Note: the PDK is modified. The flow below ran on IHP SG13G2 with a modified .lib file, in which the cells' delays, pin capacitances and power were randomly rescaled. The results are therefore not those of the original IHP SG13G2. The other PDK files (.lef, .gds, wire RC) are unchanged.

==> config.mk <==
export PLATFORM = ihp-sg13g2
export DESIGN_NAME = coef_seq_ctrl
export DESIGN_NICKNAME = d
export VERILOG_FILES = /design/src/rtl/coef_seq_pkg.sv /design/src/rtl/coef_seq_ctrl_table.sv /design/src/rtl/coef_seq_ctrl.sv
export SDC_FILE = /design/constraint.sdc
export NUM_CORES = 1
export LEC_CHECK = 0
export ABC_AREA = 1
export BUFFER_PORTS_ARGS = -buffer_cell sg13g2_buf_2
export CORE_AREA = 20 20 201 204
export CTS_CLUSTER_SIZE = 5
export DETAILED_ROUTE_END_ITERATION = 12
export DIE_AREA = 0 0 221 224
export LIB_FILES = /design/modified/sg13g2_stdcell_typ_1p20V_25C.lib
export PLACE_DENSITY = 0.67
export SYNTH_ARGS = -nofsm -noshare
export SYNTH_HDL_FRONTEND = slang
export SYNTH_SLANG_ARGS = --single-unit
==> constraint.sdc <==
create_clock -name clk -period 3.4 [get_ports clk]
set_input_delay 0.17 -clock clk [delete_from_list [all_inputs] [get_ports clk]]
set_output_delay 0.17 -clock clk [all_outputs]
set_load 0.005 [all_outputs]
==> src/rtl/coef_seq_pkg.sv <==
// Shared types and constants for the coefficient table sequencer.
// Contents: table geometry, coefficient/table types, FSM state enum and
// the reset image of the table.
package coef_seq_pkg;

    localparam int unsigned ROWS   = 4;
    localparam int unsigned COLS   = 4;
    localparam int unsigned DATA_W = 8;
    localparam int unsigned IDX_W  = 4;
    localparam int unsigned RC_W   = 2;

    typedef logic [DATA_W-1:0] coef_t;
    typedef coef_t [ROWS-1:0][COLS-1:0] coef_table_t;

    typedef enum logic [1:0] {
        IDLE  = 2'd0,
        WALK  = 2'd1,
        ZTERM = 2'd2,
        DONE  = 2'd3
    } state_t;

    // Reset contents: entry [r][c] holds 4*r+c.
    function automatic coef_table_t default_table();
        coef_table_t t;
        for (int r = 0; r < int'(ROWS); r++) begin
            for (int c = 0; c < int'(COLS); c++) begin
                t[r][c] = DATA_W'(COLS * unsigned'(r) + unsigned'(c));
            end
        end
        return t;
    endfunction

endpackage

==> src/rtl/coef_seq_ctrl_table.sv <==
// 4x4 coefficient register file.
// Ports:
//   clk, rst            clock, async active-high reset (restores default_table)
//   we, wrow, wcol      synchronous write enable and address
//   wdata               write data
//   ridx                row-major read index (row = ridx[3:2], col = ridx[1:0])
//   rdata_c             combinational read data
module coef_table
    import coef_seq_pkg::*;
(
    input  logic       clk,
    input  logic       rst,
    input  logic       we,
    input  logic [1:0] wrow,
    input  logic [1:0] wcol,
    input  logic [7:0] wdata,
    input  logic [3:0] ridx,
    output logic [7:0] rdata_c
);

    coef_table_t tbl;

    // Storage with single write port.
    always_ff @(posedge clk or posedge rst) begin
        if (rst) begin
            tbl <= default_table();
        end else if (we) begin
            tbl[wrow][wcol] <= wdata;
        end
    end

    assign rdata_c = tbl[ridx[3:2]][ridx[1:0]];

endmodule

==> src/rtl/coef_seq_ctrl.sv <==
// Sequencer/arbiter for the 4x4 coefficient table feeding XOUT.
// Computes xout = a - 3*b - TEMP*sum(table) (8-bit wrap), walking one entry
// per cycle in row-major order. Config writes are accepted only while idle.
// Optional macro COEF_SEQ_ZTERM_EN adds one ZTERM cycle (acc += 11*ZCOEF).
// Ports:
//   clk, rst                          clock, async active-high reset
//   cfg_valid/cfg_ready               table write handshake
//   cfg_row, cfg_col, cfg_data        write address and data
//   start, a, b                       compute request and operands
//   busy                              high during WALK/ZTERM
//   xout, xout_valid                  result and one-cycle valid pulse
module coef_seq_ctrl
    import coef_seq_pkg::*;
#(
    parameter logic [7:0] TEMP  = 8'd21
`ifdef COEF_SEQ_ZTERM_EN
    ,
    parameter logic [7:0] ZCOEF = 8'd1
`endif
) (
    input  logic       clk,
    input  logic       rst,
    input  logic       cfg_valid,
    output logic       cfg_ready,
    input  logic [1:0] cfg_row,
    input  logic [1:0] cfg_col,
    input  logic [7:0] cfg_data,
    input  logic       start,
    input  logic [7:0] a,
    input  logic [7:0] b,
    output logic       busy,
    output logic [7:0] xout,
    output logic       xout_valid
);

`ifdef COEF_SEQ_ZTERM_EN
    localparam logic [7:0] ZADD = 8'(8'd11 * ZCOEF);
`endif

    state_t     state, state_next;
    logic [7:0] acc, acc_next;
    logic [3:0] idx, idx_next;
    logic [7:0] xout_next;
    logic       xout_load;
    logic       we_c;
    logic [7:0] rd_c;

    coef_table u_table (
        .clk     (clk),
        .rst     (rst),
        .we      (we_c),
        .wrow    (cfg_row),
        .wcol    (cfg_col),
        .wdata   (cfg_data),
        .ridx    (idx),
        .rdata_c (rd_c)
    );

    // Writes land only in IDLE, including the cycle a START is accepted.
    assign we_c = cfg_valid && (state == IDLE);

    // State register.
    always_ff @(posedge clk or posedge rst) begin
        if (rst) begin
            state <= IDLE;
        end else begin
            state <= state_next;
        end
    end

    // Next-state and datapath control.
    always_comb begin
        state_next = state;
        acc_next   = acc;
        idx_next   = idx;
        xout_load  = 1'b0;
        xout_next  = acc;
        case (state)
            IDLE: begin
                if (start) begin
                    acc_next   = a - 8'(b * 8'd3);
                    idx_next   = 4'd0;
                    state_next = WALK;
                end
            end
            WALK: begin
                acc_next = acc - 8'(TEMP * rd_c);
                idx_next = idx + 4'd1;
                if (idx == 4'd15) begin
`ifdef COEF_SEQ_ZTERM_EN
                    state_next = ZTERM;
`else
                    state_next = DONE;
                    xout_load  = 1'b1;
                    xout_next  = acc_next;
`endif
                end
            end
            ZTERM: begin
`ifdef COEF_SEQ_ZTERM_EN
                acc_next   = acc + ZADD;
                state_next = DONE;
                xout_load  = 1'b1;
                xout_next  = acc_next;
`else
                state_next = IDLE;
`endif
            end
            DONE: begin
                state_next = IDLE;
            end
            default: begin
                state_next = IDLE;
            end
        endcase
    end

    // Registered datapath and outputs; xout loads on entry to DONE.
    always_ff @(posedge clk or posedge rst) begin
        if (rst) begin
            acc        <= 8'd0;
            idx        <= 4'd0;
            xout       <= 8'd0;
            xout_valid <= 1'b0;
            busy       <= 1'b0;
            cfg_ready  <= 1'b1;
        end else begin
            acc        <= acc_next;
            idx        <= idx_next;
            xout_valid <= xout_load;
            if (xout_load) begin
                xout <= xout_next;
            end
            busy      <= (state_next == WALK) || (state_next == ZTERM);
            cfg_ready <= (state_next == IDLE);
        end
    end

endmodule

==> ihp-sg13g2_excerpts/config.mk <==
# Some lines of ihp-sg13g2/config.mk
# A value set with ?= is a default, which the design's own settings replace.
export DONT_USE_CELLS += \
sg13g2_lgcp_1 \
sg13g2_sighold \
sg13g2_slgcp_1 \
sg13g2_dfrbp_2
export IO_PLACER_V ?= Metal2
export IO_PLACER_H ?= Metal3
export CORE_MARGIN ?= 17.5
export PLACE_DENSITY ?= 0.65
export MIN_ROUTING_LAYER    ?= Metal2
export MAX_ROUTING_LAYER    ?= Metal5
==> ihp-sg13g2_excerpts/tech.lef <==
# Some lines of ihp-sg13g2/lef/sg13g2_tech.lef
LAYER Metal2
  TYPE ROUTING ;
  DIRECTION VERTICAL ;
  PITCH 0.48 ;
  WIDTH 0.20 ;
END Metal2
LAYER Metal3
  TYPE ROUTING ;
  DIRECTION HORIZONTAL ;
  PITCH 0.42 ;
  WIDTH 0.20 ;
END Metal3
LAYER Metal4
  TYPE ROUTING ;
  DIRECTION VERTICAL ;
  PITCH 0.48 ;
  WIDTH 0.20 ;
END Metal4
LAYER Metal5
  TYPE ROUTING ;
  DIRECTION HORIZONTAL ;
  PITCH 0.42 ;
  WIDTH 0.20 ;
END Metal5
# Some lines of ihp-sg13g2/lef/sg13g2_stdcell.lef
SITE CoreSite
  CLASS CORE ;
  SIZE 0.48 BY 3.78 ;
END CoreSite
==> ihp-sg13g2_excerpts/setRC.tcl <==
# Some lines of ihp-sg13g2/setRC.tcl
# Resistance in kohm and capacitance in pF, per um of wire. Final timing uses extracted values instead.
set_layer_rc -layer Metal2 -resistance 2.53519E-03 -capacitance 1.69121E-04
set_layer_rc -layer Metal3 -resistance 1.54329E-03 -capacitance 1.82832E-04
set_layer_rc -layer Metal4 -resistance 6.31424E-04 -capacitance 1.66454E-04
set_layer_rc -layer Metal5 -resistance 6.84051E-04 -capacitance 8.57431E-05
set_wire_rc -signal -resistance 2.07259E-03 -capacitance 1.73072E-04
set_wire_rc -clock -resistance 2.48603E-03 -capacitance 1.44812E-04
==> ihp-sg13g2_excerpts/modified/cells.lib <==
/* modified .lib (not the original values) */
/* An excerpt, not the whole library; the values are the modified ones that the flow read. It holds,
   for a selection of cell families, the type with the most total area after synthesis (run 1). Some
   cells of the worst setup path after layout (run 1) are included. Delay tables are given for some
   arcs of that path, cut to the rows and columns near its slews and loads. The other tables are
   samples, cut to their first index points. Everything else is left out. */
/* /design/modified/sg13g2_stdcell_typ_1p20V_25C.lib (modified) */
library (sg13g2_stdcell_typ_1p20V_25C) {
  delay_model : table_lookup;
  capacitive_load_unit (1,pf);
  leakage_power_unit : "1pW";
  time_unit : "1ns";
  voltage_unit : "1V";
  nom_voltage : 1.2;
  power_lut_template (POWER_7x7ds1) {
    variable_1 : input_transition_time;
    variable_2 : total_output_net_capacitance;
  }
  lu_table_template (TIMING_DELAY_7x7ds1) {
    variable_1 : input_net_transition;
    variable_2 : total_output_net_capacitance;
  }
  power_lut_template (passive_POWER_7x1ds1) {
    variable_1 : input_transition_time;
  }
  cell (sg13g2_a21oi_1) {
    area : 9.072;
    cell_leakage_power : 120.201;
    pin (Y) {
      direction : "output";
      function : "!((A1*A2)+B1)";
      timing () {
        related_pin : "A1";
        timing_sense : negative_unate;
        timing_type : combinational;
        cell_fall (TIMING_DELAY_7x7ds1) {
          index_1 ("0.0186, 0.0966, 0.174");
          index_2 ("0.001, 0.0234");
          values ( \
            "0.0383026, 0.130249", \
            "0.0665736, 0.170998", \
            "0.0842603, 0.206839" \
          );
        }
      }
      internal_power () {
        related_pin : "B1";
        rise_power (POWER_7x7ds1) {
          index_1 ("0.0186, 0.0966");
          index_2 ("0.001, 0.0234, 0.039");
          values ( \
            "0.0015213, 0.00182483, 0.00179683", \
            "0.00148097, 0.00165601, 0.00168859" \
          );
        }
      }
    }
    pin (A1) {
      direction : "input";
      capacitance : 0.00394824;
      rise_capacitance : 0.00391156;
      fall_capacitance : 0.00398492;
    }
    pin (A2) {
      direction : "input";
      capacitance : 0.00399483;
      rise_capacitance : 0.00405552;
      fall_capacitance : 0.00393414;
    }
    pin (B1) {
      direction : "input";
      capacitance : 0.00377056;
      rise_capacitance : 0.00386293;
      fall_capacitance : 0.0036782;
    }
  }
  cell (sg13g2_and2_1) {
    area : 9.072;
    cell_leakage_power : 144.491;
    pin (X) {
      direction : "output";
      function : "(A*B)";
    }
    pin (A) {
      direction : "input";
      capacitance : 0.00353416;
      rise_capacitance : 0.00353667;
      fall_capacitance : 0.00353163;
    }
    pin (B) {
      direction : "input";
      capacitance : 0.00352521;
      rise_capacitance : 0.0035994;
      fall_capacitance : 0.00345101;
    }
  }
  cell (sg13g2_and2_2) {
    area : 10.8864;
    pin (X) {
      direction : "output";
      function : "(A*B)";
      timing () {
        related_pin : "A";
        timing_sense : positive_unate;
        timing_type : combinational;
        cell_fall (TIMING_DELAY_7x7ds1) {
          index_1 ("0.0186, 0.0966");
          index_2 ("0.001, 0.0468");
          values ( \
            "0.0446209, 0.0856294", \
            "0.0690381, 0.110722" \
          );
        }
      }
    }
    pin (A) {
      direction : "input";
      capacitance : 0.00352871;
      rise_capacitance : 0.00353427;
      fall_capacitance : 0.00352314;
    }
    pin (B) {
      direction : "input";
      capacitance : 0.00354898;
      rise_capacitance : 0.00362986;
      fall_capacitance : 0.00346809;
    }
  }
  cell (sg13g2_buf_1) {
    area : 7.2576;
    pin (X) {
      direction : "output";
      function : "A";
      timing () {
        related_pin : "A";
        timing_sense : positive_unate;
        timing_type : combinational;
        cell_rise (TIMING_DELAY_7x7ds1) {
          index_1 ("0.0966, 0.174, 0.3294");
          index_2 ("0.0234, 0.039, 0.0648");
          values ( \
            "0.110429, 0.142727, 0.195871", \
            "0.126376, 0.158614, 0.211846", \
            "0.150001, 0.182178, 0.23517" \
          );
        }
      }
    }
    pin (A) {
      direction : "input";
      capacitance : 0.00224076;
      rise_capacitance : 0.0022698;
      fall_capacitance : 0.00221171;
    }
  }
  cell (sg13g2_buf_16) {
    area : 45.36;
    cell_leakage_power : 1122.17;
    pin (X) {
      direction : "output";
      function : "A";
    }
    pin (A) {
      direction : "input";
      capacitance : 0.0168794;
      rise_capacitance : 0.0171624;
      fall_capacitance : 0.0165964;
    }
  }
  cell (sg13g2_dfrbpq_1) {
    area : 48.9888;
    cell_leakage_power : 689.197;
    pin (Q) {
      direction : "output";
      function : "IQ";
      timing () {
        related_pin : "CLK";
        timing_sense : non_unate;
        timing_type : rising_edge;
        cell_rise (TIMING_DELAY_7x7ds1) {
          index_1 ("0.0186, 0.0966");
          index_2 ("0.0234, 0.039");
          values ( \
            "0.161736, 0.193357", \
            "0.189582, 0.221288" \
          );
        }
      }
    }
    pin (CLK) {
      direction : "input";
      capacitance : 0.00296356;
      rise_capacitance : 0.0031772;
      fall_capacitance : 0.0027143;
      internal_power () {
        rise_power (passive_POWER_7x1ds1) {
          index_1 ("0.0186, 0.0966, 0.174");
          values ( \
            "0.00718042, 0.00692933, 0.00694648" \
          );
        }
      }
    }
    pin (D) {
      direction : "input";
      capacitance : 0.00151899;
      rise_capacitance : 0.0015082;
      fall_capacitance : 0.0015298;
    }
    pin (RESET_B) {
      direction : "input";
      capacitance : 0.00544273;
      rise_capacitance : 0.00545335;
      fall_capacitance : 0.00543387;
    }
    ff (IQ,IQN) {
      clear : "RESET_B'";
      clocked_on : "CLK";
      next_state : "D";
    }
  }
  cell (sg13g2_inv_1) {
    area : 5.4432;
    cell_leakage_power : 66.7834;
    pin (Y) {
      direction : "output";
      function : "!(A)";
      timing () {
        related_pin : "A";
        timing_sense : negative_unate;
        timing_type : combinational;
        cell_rise (TIMING_DELAY_7x7ds1) {
          index_1 ("0.0186, 0.0966");
          index_2 ("0.001, 0.0234, 0.039");
          values ( \
            "0.020976, 0.0865948, 0.1307", \
            "0.0406301, 0.129927, 0.175789" \
          );
        }
      }
    }
    pin (A) {
      direction : "input";
      capacitance : 0.00272408;
      rise_capacitance : 0.00277324;
      fall_capacitance : 0.00267492;
    }
  }
  cell (sg13g2_nand2_1) {
    area : 7.2576;
    cell_leakage_power : 88.5577;
    pin (Y) {
      direction : "output";
      function : "!(A*B)";
    }
    pin (A) {
      direction : "input";
      capacitance : 0.00369399;
      rise_capacitance : 0.00374738;
      fall_capacitance : 0.0036406;
    }
    pin (B) {
      direction : "input";
      capacitance : 0.00381199;
      rise_capacitance : 0.00396292;
      fall_capacitance : 0.00366106;
    }
  }
  cell (sg13g2_nand2b_2) {
    area : 14.5152;
    pin (Y) {
      direction : "output";
      function : "!(!A_N*B)";
      timing () {
        related_pin : "B";
        timing_sense : negative_unate;
        timing_type : combinational;
        cell_rise (TIMING_DELAY_7x7ds1) {
          index_1 ("0.0186, 0.0966");
          index_2 ("0.001, 0.0468");
          values ( \
            "0.018624, 0.0795888", \
            "0.035573, 0.118893" \
          );
        }
      }
    }
    pin (A_N) {
      direction : "input";
      capacitance : 0.00281559;
      rise_capacitance : 0.00285708;
      fall_capacitance : 0.00277412;
    }
    pin (B) {
      direction : "input";
      capacitance : 0.00718804;
      rise_capacitance : 0.00730673;
      fall_capacitance : 0.00706936;
    }
  }
  cell (sg13g2_nor2_1) {
    area : 7.2576;
    cell_leakage_power : 73.8019;
    pin (Y) {
      direction : "output";
      function : "!(A+B)";
      timing () {
        related_pin : "B";
        timing_sense : negative_unate;
        timing_type : combinational;
        cell_fall (TIMING_DELAY_7x7ds1) {
          index_1 ("0.0186, 0.0966, 0.174");
          index_2 ("0.001, 0.0234");
          values ( \
            "0.0151377, 0.050881", \
            "0.0298056, 0.0826489", \
            "0.0376351, 0.106368" \
          );
        }
      }
      internal_power () {
        related_pin : "B";
        rise_power (POWER_7x7ds1) {
          index_1 ("0.0186, 0.0966");
          index_2 ("0.001, 0.0234");
          values ( \
            "0.00167468, 0.00198792", \
            "0.00161214, 0.00179802" \
          );
        }
      }
    }
    pin (A) {
      direction : "input";
      capacitance : 0.00307109;
      rise_capacitance : 0.0030423;
      fall_capacitance : 0.00309987;
    }
    pin (B) {
      direction : "input";
      capacitance : 0.00294825;
      rise_capacitance : 0.0030227;
      fall_capacitance : 0.00287379;
    }
  }
  cell (sg13g2_o21ai_1) {
    area : 9.072;
    cell_leakage_power : 151.968;
    pin (Y) {
      direction : "output";
      function : "!((A1+A2)*B1)";
      timing () {
        related_pin : "A1";
        timing_sense : negative_unate;
        timing_type : combinational;
        cell_rise (TIMING_DELAY_7x7ds1) {
          index_1 ("0.0186, 0.0966, 0.174");
          index_2 ("0.001, 0.0234");
          values ( \
            "0.0454522, 0.152066", \
            "0.0648368, 0.174102", \
            "0.0774411, 0.19296" \
          );
        }
      }
    }
    pin (A1) {
      direction : "input";
      capacitance : 0.00377614;
      rise_capacitance : 0.00387988;
      fall_capacitance : 0.00367239;
    }
    pin (A2) {
      direction : "input";
      capacitance : 0.00374147;
      rise_capacitance : 0.00395084;
      fall_capacitance : 0.0035321;
    }
    pin (B1) {
      direction : "input";
      capacitance : 0.00359479;
      rise_capacitance : 0.00369557;
      fall_capacitance : 0.003494;
    }
  }
  cell (sg13g2_or2_1) {
    area : 9.072;
    cell_leakage_power : 117.193;
    pin (X) {
      direction : "output";
      function : "(A+B)";
      timing () {
        related_pin : "A";
        timing_sense : positive_unate;
        timing_type : combinational;
        cell_rise (TIMING_DELAY_7x7ds1) {
          index_1 ("0.0186, 0.0966");
          index_2 ("0.001, 0.0234, 0.039");
          values ( \
            "0.0620034, 0.134575, 0.182351", \
            "0.102883, 0.176031, 0.223865" \
          );
        }
      }
    }
    pin (A) {
      direction : "input";
      capacitance : 0.00271563;
      rise_capacitance : 0.00270523;
      fall_capacitance : 0.00272601;
    }
    pin (B) {
      direction : "input";
      capacitance : 0.00252683;
      rise_capacitance : 0.00258386;
      fall_capacitance : 0.0024698;
    }
  }
  cell (sg13g2_xor2_1) {
    area : 14.5152;
    cell_leakage_power : 273.529;
    pin (X) {
      direction : "output";
      function : "(A^B)";
      timing () {
        related_pin : "A";
        timing_sense : non_unate;
        timing_type : combinational;
        cell_rise (TIMING_DELAY_7x7ds1) {
          index_1 ("0.0186, 0.0966, 0.174");
          index_2 ("0.001, 0.0234");
          values ( \
            "0.0587262, 0.190667", \
            "0.0873396, 0.223767", \
            "0.10485, 0.25163" \
          );
        }
      }
    }
    pin (A) {
      direction : "input";
      capacitance : 0.00723904;
      rise_capacitance : 0.0073252;
      fall_capacitance : 0.00715287;
    }
    pin (B) {
      direction : "input";
      capacitance : 0.00647087;
      rise_capacitance : 0.00657313;
      fall_capacitance : 0.00636861;
    }
  }
}
(results with the modified .lib)
## Cells and area after synthesis (run 1), for the excerpt's cell types

Cells by type:

| library cell | count | total area (um^2) |
|---|---|---|
| dfrbpq_1 | 152 | 7446.3 |
| nor2_1 | 315 | 2286.1 |
| a21oi_1 | 105 | 952.6 |
| o21ai_1 | 87 | 789.3 |
| inv_1 | 86 | 468.1 |
| nand2_1 | 60 | 435.5 |
| buf_16 | 9 | 408.2 |
| buf_1 | 31 | 225.0 |
| and2_1 | 17 | 154.2 |
| xor2_1 | 9 | 130.6 |
| and2_2 | 2 | 21.8 |
| nand2b_2 | 1 | 14.5 |
| or2_1 | 1 | 9.1 |
| types not in the excerpt (21) | 236 | 2696.0 |
| total | 1111 | 16037.3 |

## Cell delays on the worst setup path of the routed design (run 1)

Extracted parasitics: loads include the wires, and delays are computed at the effective capacitance, not at the whole load.

| launch | value |
|---|---|
| path type | register to register |
| launch clock arrival | 0.2556 ns |

Arcs:

| library cell | timing arc | edges | input wire delay (ns) | input slew (ns) | fanout | output load (pF) | arc delay (ns) |
|---|---|---|---|---|---|---|---|
| dfrbpq_1 | CLK -> Q | rise -> rise | 0.0000 | 0.0190 | 5 | 0.0343 | 0.1837 |
| buf_1 | A -> X | rise -> rise | 0.0002 | 0.1052 | 8 | 0.0364 | 0.1387 |
| buf_1 | A -> X | rise -> rise | 0.0006 | 0.1138 | 8 | 0.0326 | 0.1327 |
| buf_1 | A -> X | rise -> rise | 0.0006 | 0.1026 | 7 | 0.0338 | 0.1328 |
| buf_1 | A -> X | rise -> rise | 0.0006 | 0.1061 | 7 | 0.0333 | 0.1327 |
| buf_1 | A -> X | rise -> rise | 0.0002 | 0.1046 | 6 | 0.0321 | 0.1300 |
| buf_1 | A -> X | rise -> rise | 0.0002 | 0.1012 | 5 | 0.0261 | 0.1168 |
| a21oi_1 | A1 -> Y | rise -> fall | 0.0003 | 0.0834 | 1 | 0.0046 | 0.0782 |
| nor2_1 | A -> Y | fall -> rise | 0.0000 | 0.0547 | 1 | 0.0057 | 0.0560 |
| nor2_1 | B -> Y | rise -> fall | 0.0001 | 0.0473 | 1 | 0.0079 | 0.0334 |
| nor2_2 | A -> Y | fall -> rise | 0.0001 | 0.0344 | 1 | 0.0092 | 0.0476 |
| nand2_2 | B -> Y | rise -> fall | 0.0001 | 0.0382 | 2 | 0.0102 | 0.0553 |
| and2_1 | A -> X | fall -> fall | 0.0001 | 0.0404 | 2 | 0.0090 | 0.0549 |
| nor2_2 | B -> Y | fall -> rise | 0.0000 | 0.0243 | 3 | 0.0140 | 0.0502 |
| nor2b_1 | B_N -> Y | rise -> rise | 0.0002 | 0.0507 | 2 | 0.0075 | 0.0853 |
| nor2_1 | A -> Y | rise -> fall | 0.0001 | 0.0538 | 2 | 0.0111 | 0.0443 |
| nor2b_2 | A -> Y | fall -> rise | 0.0001 | 0.0364 | 1 | 0.0064 | 0.0358 |
| nor2_2 | B -> Y | rise -> fall | 0.0000 | 0.0318 | 3 | 0.0128 | 0.0272 |
| and2_2 | A -> X | fall -> fall | 0.0001 | 0.0288 | 2 | 0.0097 | 0.0555 |
| nor3_2 | B -> Y | fall -> rise | 0.0001 | 0.0195 | 3 | 0.0175 | 0.0955 |
| nor2_2 | B -> Y | rise -> fall | 0.0002 | 0.0973 | 2 | 0.0069 | 0.0355 |
| nor2b_2 | B_N -> Y | fall -> fall | 0.0000 | 0.0221 | 3 | 0.0161 | 0.0630 |
| nor3_2 | B -> Y | fall -> rise | 0.0001 | 0.0283 | 2 | 0.0210 | 0.1084 |
| nand2_2 | A -> Y | rise -> fall | 0.0005 | 0.1122 | 1 | 0.0091 | 0.0675 |
| nand2b_2 | B -> Y | fall -> rise | 0.0001 | 0.0550 | 1 | 0.0017 | 0.0277 |

| end of the path | value |
|---|---|
| arrival time | 2.2488 ns |
| data required time | 3.5750 ns |
| setup slack | 1.3262 ns |

(results with the modified .lib)
==> impl_metrics.csv, run 1 <==
group,metric,value,unit
global_route,grtUsageTotal,0.0794,
floorplan,die_w,221,um
floorplan,rows,47,
global_route,grt-ovfl-total,0,
cts,ctsLongestPathBuffers,3,
drt,vias_per_cell,5.79,
cts,clock_sinks,152,
sta,drv_fanout,1,
global_route,grt_pass1_vias,7524,
global_route,antenna_found_initial,0,
worst_setup_path,path_max_fanout,8,
drt,drc,0,
cts,cts-buffers-inserted,49,
drt,drtAntennaViolNets,0,
drt,wl_per_cell,22.9,um
worst_setup_path,startpoint,"idx[2]",
cts,clkLatencyLatePin,260,ps
synthesis,synth_common_cells,"315 x nor2_1, 152 x dfrbpq_1, 105 x a21oi_1",
layout,nNetsFinal,1286,
sta,max_freq,0.482,GHz
cts,cts_tree,"done",
worst_setup_path,cp-endpoint,"xout[6]",
synthesis,yosysTopAreaCellShare,0.464,
run_status,violations,"fanout limit",
drt,metal2Wirelength,15000,um
floorplan,start_util,0.500,
sta,period_share,0.610,
worst_setup_path,regToRegEndpoint,"xout[6]",
sta,finClkSkew,4.77,ps
worst_setup_path,cp_common_cell,"buf_1",
sta,rsz0062_at_grt,"no",
synthesis,ys.warnings.count,1,
sta,slew_violations,0,
worst_setup_path,slowest_delay,180,ps
worst_setup_path,r2r_cells,24,
worst_setup_path,cp-start-kind,"flip-flop",
synthesis,synthTopCellsByArea,"dfrbpq_1 46%, nor2_1 14%, a21oi_1 5.9%",
cts,cts_htree_levels,5,
job,cap_violations,0,
placement,place_ws,1370,ps
cts,cts_hold_buf,0,
synthesis,synthCells,1111,
floorplan,die_y,224,um
worst_setup_path,rrSetupSlack,1330,ps
cts,postCtsSetupBuffers,0,
floorplan,taps,0,
layout,layout-drive-gt1-share,0.150,
synthesis,synth.most_common_cell,"nor2_1",
layout,fillers,1819,
worst_setup_path,critPathBufInv,6,
placement,routabilityCongestion,0.479,
sta,timing_hold_violations_final,0,
worst_setup_path,cp.arrival,2250,ps
sta,setup_viol,0,
worst_setup_path,cp-end-kind,"flip-flop",
worst_setup_path,critPathTopFamily,"simple AND/OR/NAND/NOR gates",
placement,port-buffer-count,42,
drt,route.metal3.wl,13000,um
layout,diodes,0,
layout,syn2layout_area_growth,11.2,%
worst_setup_path,r2r_start,"idx[2]",
drt,drtIter0Drc,290,
cts,cts-root-buf,"buf_8",
worst_setup_path,crit_type,"flip-flop to flip-flop",
sta,max-slew-margin-rel,0.884,
worst_setup_path,cp_cell_sequence,"buf_1 > buf_1 > buf_1 > buf_1 > buf_1 > buf_1 > a21oi_1 > nor2_1 > nor2_1 > nor2_2 > nand2_2 > and2_1 > nor2_2 > nor2b_1 > nor2_1 > nor2b_2 > nor2_2 > and2_2 > nor3_2 > nor2_2 > nor2b_2 > nor3_2 > nand2_2 > nand2b_2",
sta,tightest_slew,290,ps
cts,cts.repair.resized,0,
drt,num_vias,7290,
global_route,grt_max_degree,17,
synthesis,syn_area_per_cell,14.4,um2
layout,multiInputGateArea,7150,um2
worst_setup_path,crit_slowest_cell,"dfrbpq_1",
synthesis,ys_seq_area_frac,0.464,
sta,min_period,2070,ps
worst_setup_path,crit_cells,24,
floorplan,io_pins,43,
synthesis,synth-seq-cells,152,
synthesis,syn_area,16000,um2
floorplan,core_area,32100,um2
drt,drt-total-wl,28900,um
placement,hpwl,22400,um
global_route,grt_pass1_wl,46900,um
floorplan,die-area,49500,um2
drt,route.metal4.wl,806,um
synthesis,synth_nets,1143,
worst_setup_path,cp.required,3580,ps
run_status,status,"finished with violations",
sta,setup_ws,1330,ps
synthesis,ys.flop_type,"dfrbpq_1",
hold_path,hp-class,"input pin to flip-flop",
synthesis,yosys.area.top_type,"dfrbpq_1",
drt,dr.pass1.iters,4,
cts,clkTransAtPathRegs,20,ps
sta,setup_tns,0,ps
layout,seqCellArea,7450,um2
synthesis,ys_types,34,
==> per-layer routing <==
metal / global-route usage / up-vias / part of all wire
Metal1: - / 3974 / -
Metal3: 0.132 / 92 / 0.45
Metal2: 0.189 / 3224 / 0.52
Metal4: 0.00149 / 0 / 0.028
Metal5: 0 / - / 0
==> how the worst min path moves through the flow <==
stage	startpoint	endpoint	slack, ps	depth (start not counted)
after floorplan	u_table.tbl[0]	u_table.tbl[0]	210	2
after global placement	xout[5]	xout[5]	220	2
after detailed placement	u_table.tbl[105]	u_table.tbl[105]	220	2
after CTS	cfg_data[2]	u_table.tbl[50]	10	2
after global routing	cfg_data[2]	u_table.tbl[50]	10	2
final	cfg_data[2]	u_table.tbl[50]	30	2
==> cell usage in the layout, fill, tap and decap left out, drive strengths merged <==
master	count
inv	103
and3	2
and2	19
nor4	2
nor2	356
nor2b	34
dfrbpq	152
o21ai	87
nand2	70
nand3	2
a221oi	1
a21o	6
a21oi	105
xor2	9
xnor2	8
a22oi	5
nand2b	9
nand3b	1
buf	193
or2	1
nor3	95
==> cell type report <==
cell class	instances	area share
Inverter	95	0.0322
Timing Repair Buffer	144	0.0629
Clock buffer	49	0.0843
Sequential cell	152	0.417
Multi-Input combinational cell	812	0.401
Clock inverter	8	0.00244
==> metrics by stage <==
step	hold WS (ps)	util	instances	area, um2
2_1_floorplan	210	-	1111	16000
3_3_place_gp	217	0.508	1203	16300
3_5_place_dp	219	0.508	1203	16300
4_1_cts	10.8	0.556	1260	17800
5_1_grt	13.9	0.556	1260	17800
6_report	30.3	0.556	1260	17800
==> worst reg2reg max path: cells and delay by family, from the launching register on <==
family          cells  stage delay (ps)
compound gates      1               80
buf+inv             6              780
flops               1              180
simple gates       17              980
==> cells by family (layout without fill, tap and decap cells) <==
group,count (synthesis),in the layout,share of synthesized area
AOI/OAI and AO/OA,204,204,0.118
xor gates and xnor gates,17,17,0.0154
buffers and inverters,147,296,0.0902
DFF,152,152,0.464
and+or+nand+nor,591,591,0.312
==> registers in the layout, summed over array words and instances, names as in the netlist <==
register     cells
xout             8
idx              4
busy             1
acc              8
u_table.tbl    128
state            2
cfg_ready        1
Power of run 1 is left out: the tool's default activity adds up to more than one toggle a clock period on the data nets, which glitch-free logic cannot reach.
==> run 2: changes to the inputs <==
Settings changed: ABC_AREA 1 to 0, CORE_AREA 20 20 201 204 to 20 20 197 200, DIE_AREA 0 0 221 224 to 0 0 217 220, PLACE_DENSITY 0.67 to 0.7.
Clock period 3.4 ns to 1.9 ns, I/O delays scaled along.
(results with the modified .lib)
==> impl_metrics.csv, run 2 <==
group,metric,value,unit
cts,clock_sinks,152,
drt,num_vias,6737,
hold_path,min-delay-start,"cfg_data[6]",
sta,rsz0062_at_grt,"yes",
floorplan,die_y,220,um
layout,nNetsFinal,1010,
sta,setup_viol,4,
sta,drv_fanout,1,
floorplan,start_util,0.500,
sta,setup_ws,-114,ps
synthesis,syn_area_per_cell,19.5,um2
sta,max-slew-margin-rel,0.815,
sta,slew_violations,0,
sta,max_freq,0.496,GHz
layout,multiInputGateArea,6960,um2
pwr,ir_drop,0.0120,V
synthesis,yosysTopAreaCellShare,0.484,
global_route,grt-ovfl-total,0,
placement,port-buffer-count,42,
synthesis,ys.warnings.count,1,
drt,drc,0,
layout,largest_reg_flops,128,
global_route,grt_max_degree,17,
drt,vias_per_cell,6.85,
synthesis,ys_seq_area_frac,0.484,
drt,dr.pass1.iters,5,
global_route,antenna_found_initial,0,
drt,drtIter0Drc,388,
sta,min_period,2010,ps
global_route,grt_pass1_vias,6630,
worst_setup_path,cp-start-kind,"flip-flop",
layout,layout_common_cells,"150 x dfrbpq_1, 140 x buf_1, 94 x mux2_1",
drt,drtAntennaViolNets,0,
placement,routabilityCongestion,0.575,
floorplan,rows,46,
synthesis,synth.most_common_cell,"dfrbpq_1",
sta,tightest_slew,464,ps
global_route,grt_pass1_wl,46600,um
synthesis,synth-seq-cells,152,
cts,cts_tree,"done",
global_route,grtUsageTotal,0.0844,
layout,layout_commonest_cell,"dfrbpq_1",
hold_path,hp-class,"input pin to flip-flop",
cts,cts-root-buf,"buf_8",
worst_setup_path,r2r_start,"idx[3]",
worst_setup_path,startpoint,"idx[3]",
floorplan,die_w,217,um
floorplan,io_pins,43,
worst_setup_path,rrSetupSlack,-110,ps
synthesis,ys_types,36,
cts,cts-buffers-inserted,49,
synthesis,synth_nets,820,
drt,wl_per_cell,30.9,um
job,cap_violations,0,
sta,hold_slack,20.9,ps
worst_setup_path,cp.required,2050,ps
sta,timing_hold_violations_final,0,
sta,finClkSkew,5.10,ps
worst_setup_path,cp-end-kind,"flip-flop",
cts,clkLatencyLatePin,260,ps
layout,regMostFlops,"u_table.tbl",
cts,ctsLongestPathBuffers,3,
worst_setup_path,crit_type,"flip-flop to flip-flop",
pwr,p_per_area,682,nW/um2
layout,syn2layout_area_growth,17.6,%
synthesis,yosys.area.top_type,"dfrbpq_1",
cts,cts_htree_levels,5,
layout,utilization,0.588,
run_status,violations,"fanout limit, setup timing",
synthesis,synth_common_cells,"152 x dfrbpq_1, 94 x mux2_1, 86 x nand2_1",
synthesis,syn_area,15400,um2
run_status,status,"finished with violations",
floorplan,taps,0,
placement,hpwl,22600,um
floorplan,die-area,47700,um2
layout,top_regs,"u_table.tbl x128, acc x8, xout x8",
layout,layout-drive-gt1-share,0.133,
sta,period_share,1.06,
synthesis,synthCells,788,
layout,fillers,1530,
cts,clkTransAtPathRegs,20,ps
worst_setup_path,path_max_fanout,6,
pwr,power.leakage,922,nW
drt,drt-total-wl,30400,um
layout,diodes,0,
worst_setup_path,cp.arrival,2160,ps
floorplan,core_area,30700,um2
synthesis,synthTopCellsByArea,"dfrbpq_1 48%, mux2_1 11%, mux4_1 10%",
synthesis,ys.flop_type,"dfrbpq_1",
layout,seqCellArea,7450,um2
==> run 2: cell types whose count changed after synthesis, sizes merged, moves of 41 or more <==
cell / before / now
inv: 95 / 48
mux2: 0 / 94
a21oi: 105 / 25
nor2: 356 / 35
nor3: 95 / 14
mux4: 0 / 41
==> run 2: worst max-delay path, cell delays in order, from the launching register on <==
cell and delay (ps):
dfrbpq_2 130, buf_8 60, buf_4 70, buf_8 60, mux4_1 120, inv_1 40, mux4_1 190, buf_2 80
and3_2 90, a21oi_1 30, a221oi_1 250, nor3_1 70, nor4_2 100, nand4_1 150, xnor2_1 140, xnor2_1 130
a221oi_1 180
==> run 2: final cells by class <==
type / count / share of cell area
repair buffers: 212 / 0.102
clock inverters: 8 / 0.00241
multi-input cells: 515 / 0.385
inverters: 48 / 0.0152
flip-flops and latches: 152 / 0.412
clock buffers: 49 / 0.0832
==> run 2: kinds of logic after synthesis <==
| family | share of synthesized area |
|---|---|
| and+or+nand+nor | 0.109 |
| DFF | 0.484 |
| muxes | 0.213 |
| AOI/OAI and AO/OA | 0.0843 |
| buffers and inverters | 0.0645 |
| xor gates and xnor gates | 0.0453 |
==> run 2: what timing repair did <==
item,CTS,global route
resized for setup,9,4
setup endpoints to repair,7,9
endpoints found under the hold margin,16,0
cloned,0,0
hold buffers,5,0
setup buffers,11,9
pin swaps,14,12
==> run 2: final timing paths <==
path,endpoint,cells after the start
worst max-delay path,acc[7],16
worst max register to register,acc[7],16
worst min register to register,u_table.tbl[42],2
max in group asynchronous,xout[2],5
min in group asynchronous,u_table.tbl[27],3
worst min-delay path,u_table.tbl[30],2
==> run 2: where the power goes <==
group / internal (mW) / switching [mW]
clock: 2.05 / 1.12
sequential: 3.56 / 0.381
combinational: 2.25 / 2.97
==> run 2: per-stage QoR <==
step | TNS (ps) | power (mW) | cell area (um2) | std cells | setup WS, ps
2_1_floorplan | -52.0 | 7.37 | 15400 | 788 | -52.0
3_3_place_gp | -105 | 8.56 | 16300 | 907 | -76.7
3_5_place_dp | -275 | 8.76 | 16300 | 907 | -146
4_1_cts | -118 | 12.1 | 18000 | 977 | -82.4
5_1_grt | -1410 | 13.0 | 18100 | 984 | -264
6_report | -163 | 12.3 | 18100 | 984 | -114
==> run 2: layer usage <==
| metal | track usage | routed length (um) | part of all wire |
|---|---|---|---|
| Metal2 | 0.220 | 16400 | 0.54 |
| Metal3 | 0.125 | 12700 | 0.42 |
| Metal5 | 0 | 10 | 0.00033 |
| Metal4 | 0.00458 | 1340 | 0.044 |
Note: power is estimated with default switching activity, not from simulation.
==> run 3: changes to the inputs <==
Settings changed: ABC_AREA 0 to 1, CORE_AREA 20 20 197 200 to 20 20 201 204, DIE_AREA 0 0 217 220 to 0 0 221 224.
(results with the modified .lib)
==> impl_metrics.csv, run 3 (synthesized netlist as in run 1, its figures left out) <==
group,metric,value,unit
worst_setup_path,slowest_delay,220,ps
sta,hold_slack,21.6,ps
layout,regMostFlops,"u_table.tbl",
drt,metal2Wirelength,15800,um
cts,cts-root-buf,"buf_8",
sta,setup_tns,0,ps
layout,final_cells,1270,
cts,cts_tree,"done",
placement,dp.cells,1210,
layout,layout_common_cells,"315 x nor2_1, 152 x dfrbpq_1, 105 x a21oi_1",
layout,nNetsFinal,1296,
floorplan,taps,0,
drt,route.metal3.wl,12800,um
drt,route.metal4.wl,708,um
drt,drt-total-wl,29300,um
run_status,status,"finished with violations",
worst_setup_path,cp.arrival,1860,ps
drt,num_vias,7449,
worst_setup_path,cp_cell_sequence,"buf_1 > buf_1 > a21oi_1 > nor2_1 > nor2_1 > nor2_2 > nand2_2 > and2_1 > nor2_2 > nor2b_1 > nor2_1 > nor2b_2 > nor2_2 > and2_2 > nor3_2 > nor2_2 > nor2b_2 > nor3_2 > nand2_2 > nand2b_2",
sta,max-slew-margin-rel,0.862,
sta,tightest_slew,345,ps
global_route,grt_max_degree,17,
sta,period_share,0.887,
worst_setup_path,crit_type,"flip-flop to flip-flop",
cts,cts_htree_levels,5,
cts,cts-buffers-inserted,49,
global_route,grt-ovfl-total,0,
floorplan,die-area,49500,um2
sta,setup_viol,0,
placement,port-buffer-count,42,
global_route,grtUsageTotal,0.0794,
worst_setup_path,cp-start-kind,"flip-flop",
layout,layout_commonest_cell,"nor2_1",
sta,setup_ws,215,ps
layout,layout-drive-gt1-share,0.156,
floorplan,core_area,32100,um2
global_route,grt_pass1_vias,7547,
drt,dr.pass1.iters,4,
sta,finClkSkew,7.01,ps
worst_setup_path,cp.required,2070,ps
drt,drtAntennaViolNets,0,
worst_setup_path,cp_common_cell,"nor2_2",
drt,wl_per_cell,23.1,um
floorplan,start_util,0.500,
job,cap_violations,0,
sta,drv_fanout,1,
cts,postCtsSetupBuffers,0,
drt,drtIter0Drc,333,
sta,rsz0062_at_grt,"no",
cts,cts.repair.resized,0,
drt,drc,0,
placement,place_ws,220,ps
cts,clkTransAtPathRegs,20,ps
layout,largest_reg_flops,128,
worst_setup_path,path_max_fanout,8,
worst_setup_path,critPathTopFamily,"simple AND/OR/NAND/NOR gates",
cts,clkLatencyLatePin,260,ps
run_status,violations,"fanout limit",
sta,slew_violations,0,
worst_setup_path,crit_slowest_cell,"dfrbpq_1",
floorplan,die_y,224,um
layout,diodes,0,
cts,ctsLongestPathBuffers,3,
cts,cts_hold_buf,3,
sta,min_period,1690,ps
sta,timing_hold_violations_final,0,
global_route,antenna_found_initial,0,
worst_setup_path,cp-end-kind,"flip-flop",
layout,top_regs,"u_table.tbl x128, acc x8, xout x8",
floorplan,io_pins,43,
cts,clock_sinks,152,
hold_path,hp-class,"input pin to flip-flop",
worst_setup_path,critPathBufInv,2,
floorplan,rows,47,
layout,syn2layout_area_growth,12.0,%
placement,hpwl,22500,um
drt,vias_per_cell,5.87,
sta,max_freq,0.593,GHz
placement,routabilityCongestion,0.481,
global_route,grt_pass1_wl,47300,um
floorplan,die_w,221,um
-- run 3: cell types whose count changed in the layout (fill, tap and decap cells not counted), sizes merged, moves of 10 or more --
cell    before  now
a21oi       25  105
nand2       86   70
mux2        94    0
inv         56  103
xnor2       41    8
and2         7   19
mux4        41    0
nor2b       16   34
nor3        14   95
nor2        35  356
nand3       15    2
buf        256  200
a221oi      11    1
-- run 3: worst paths after layout --
| kind | startpoint | endpoint | slack [ps] | cells after the start |
|---|---|---|---|---|
| max in group asynchronous | rst | u_table.tbl[18] | 1330 | 5 |
| min | cfg_data[5] | u_table.tbl[117] | 20 | 3 |
| min reg2reg | xout[5] | xout[5] | 220 | 2 |
| min in group asynchronous | rst | u_table.tbl[54] | 50 | 2 |
| max | idx[2] | xout[6] | 210 | 20 |
| max reg2reg | idx[2] | xout[6] | 210 | 20 |
-- run 3: final cells by class --
class	count	area, um2
sequential	152	7450
timing repair buffer	154	1250
inverter	95	577
clock buffer	49	1500
multi-input combinational	812	7150
clock inverter	8	43.5
fill	1769	14100
-- run 3: worst reg2reg max path, stage delays in order, from the launching register on --
cell      delay [ps]
dfrbpq_1         220
buf_1            170
buf_1            160
a21oi_1          110
nor2_1            60
nor2_1            30
nor2_2            50
nand2_2           60
and2_1            60
nor2_2            50
nor2b_1           90
nor2_1            40
nor2b_2           40
nor2_2            30
and2_2            60
nor3_2            90
nor2_2            40
nor2b_2           60
nor3_2           100
nand2_2           70
nand2b_2          30
-- run 3: metrics by stage --
stage	cell area, um2	util
2_1_floorplan	16000	-
3_3_place_gp	16400	0.511
3_5_place_dp	16400	0.511
4_1_cts	18000	0.560
5_1_grt	18000	0.560
6_report	18000	0.560
-- run 3: per-layer routing --
metal / vias up / part of all wire / GRT usage
Metal1: 3999 / - / -
Metal2: 3341 / 0.54 / 0.194
Metal3: 109 / 0.44 / 0.129
Metal4: 0 / 0.024 / 0.000700
Metal5: - / 0 / 0
Power of run 3 is left out for the same reason.
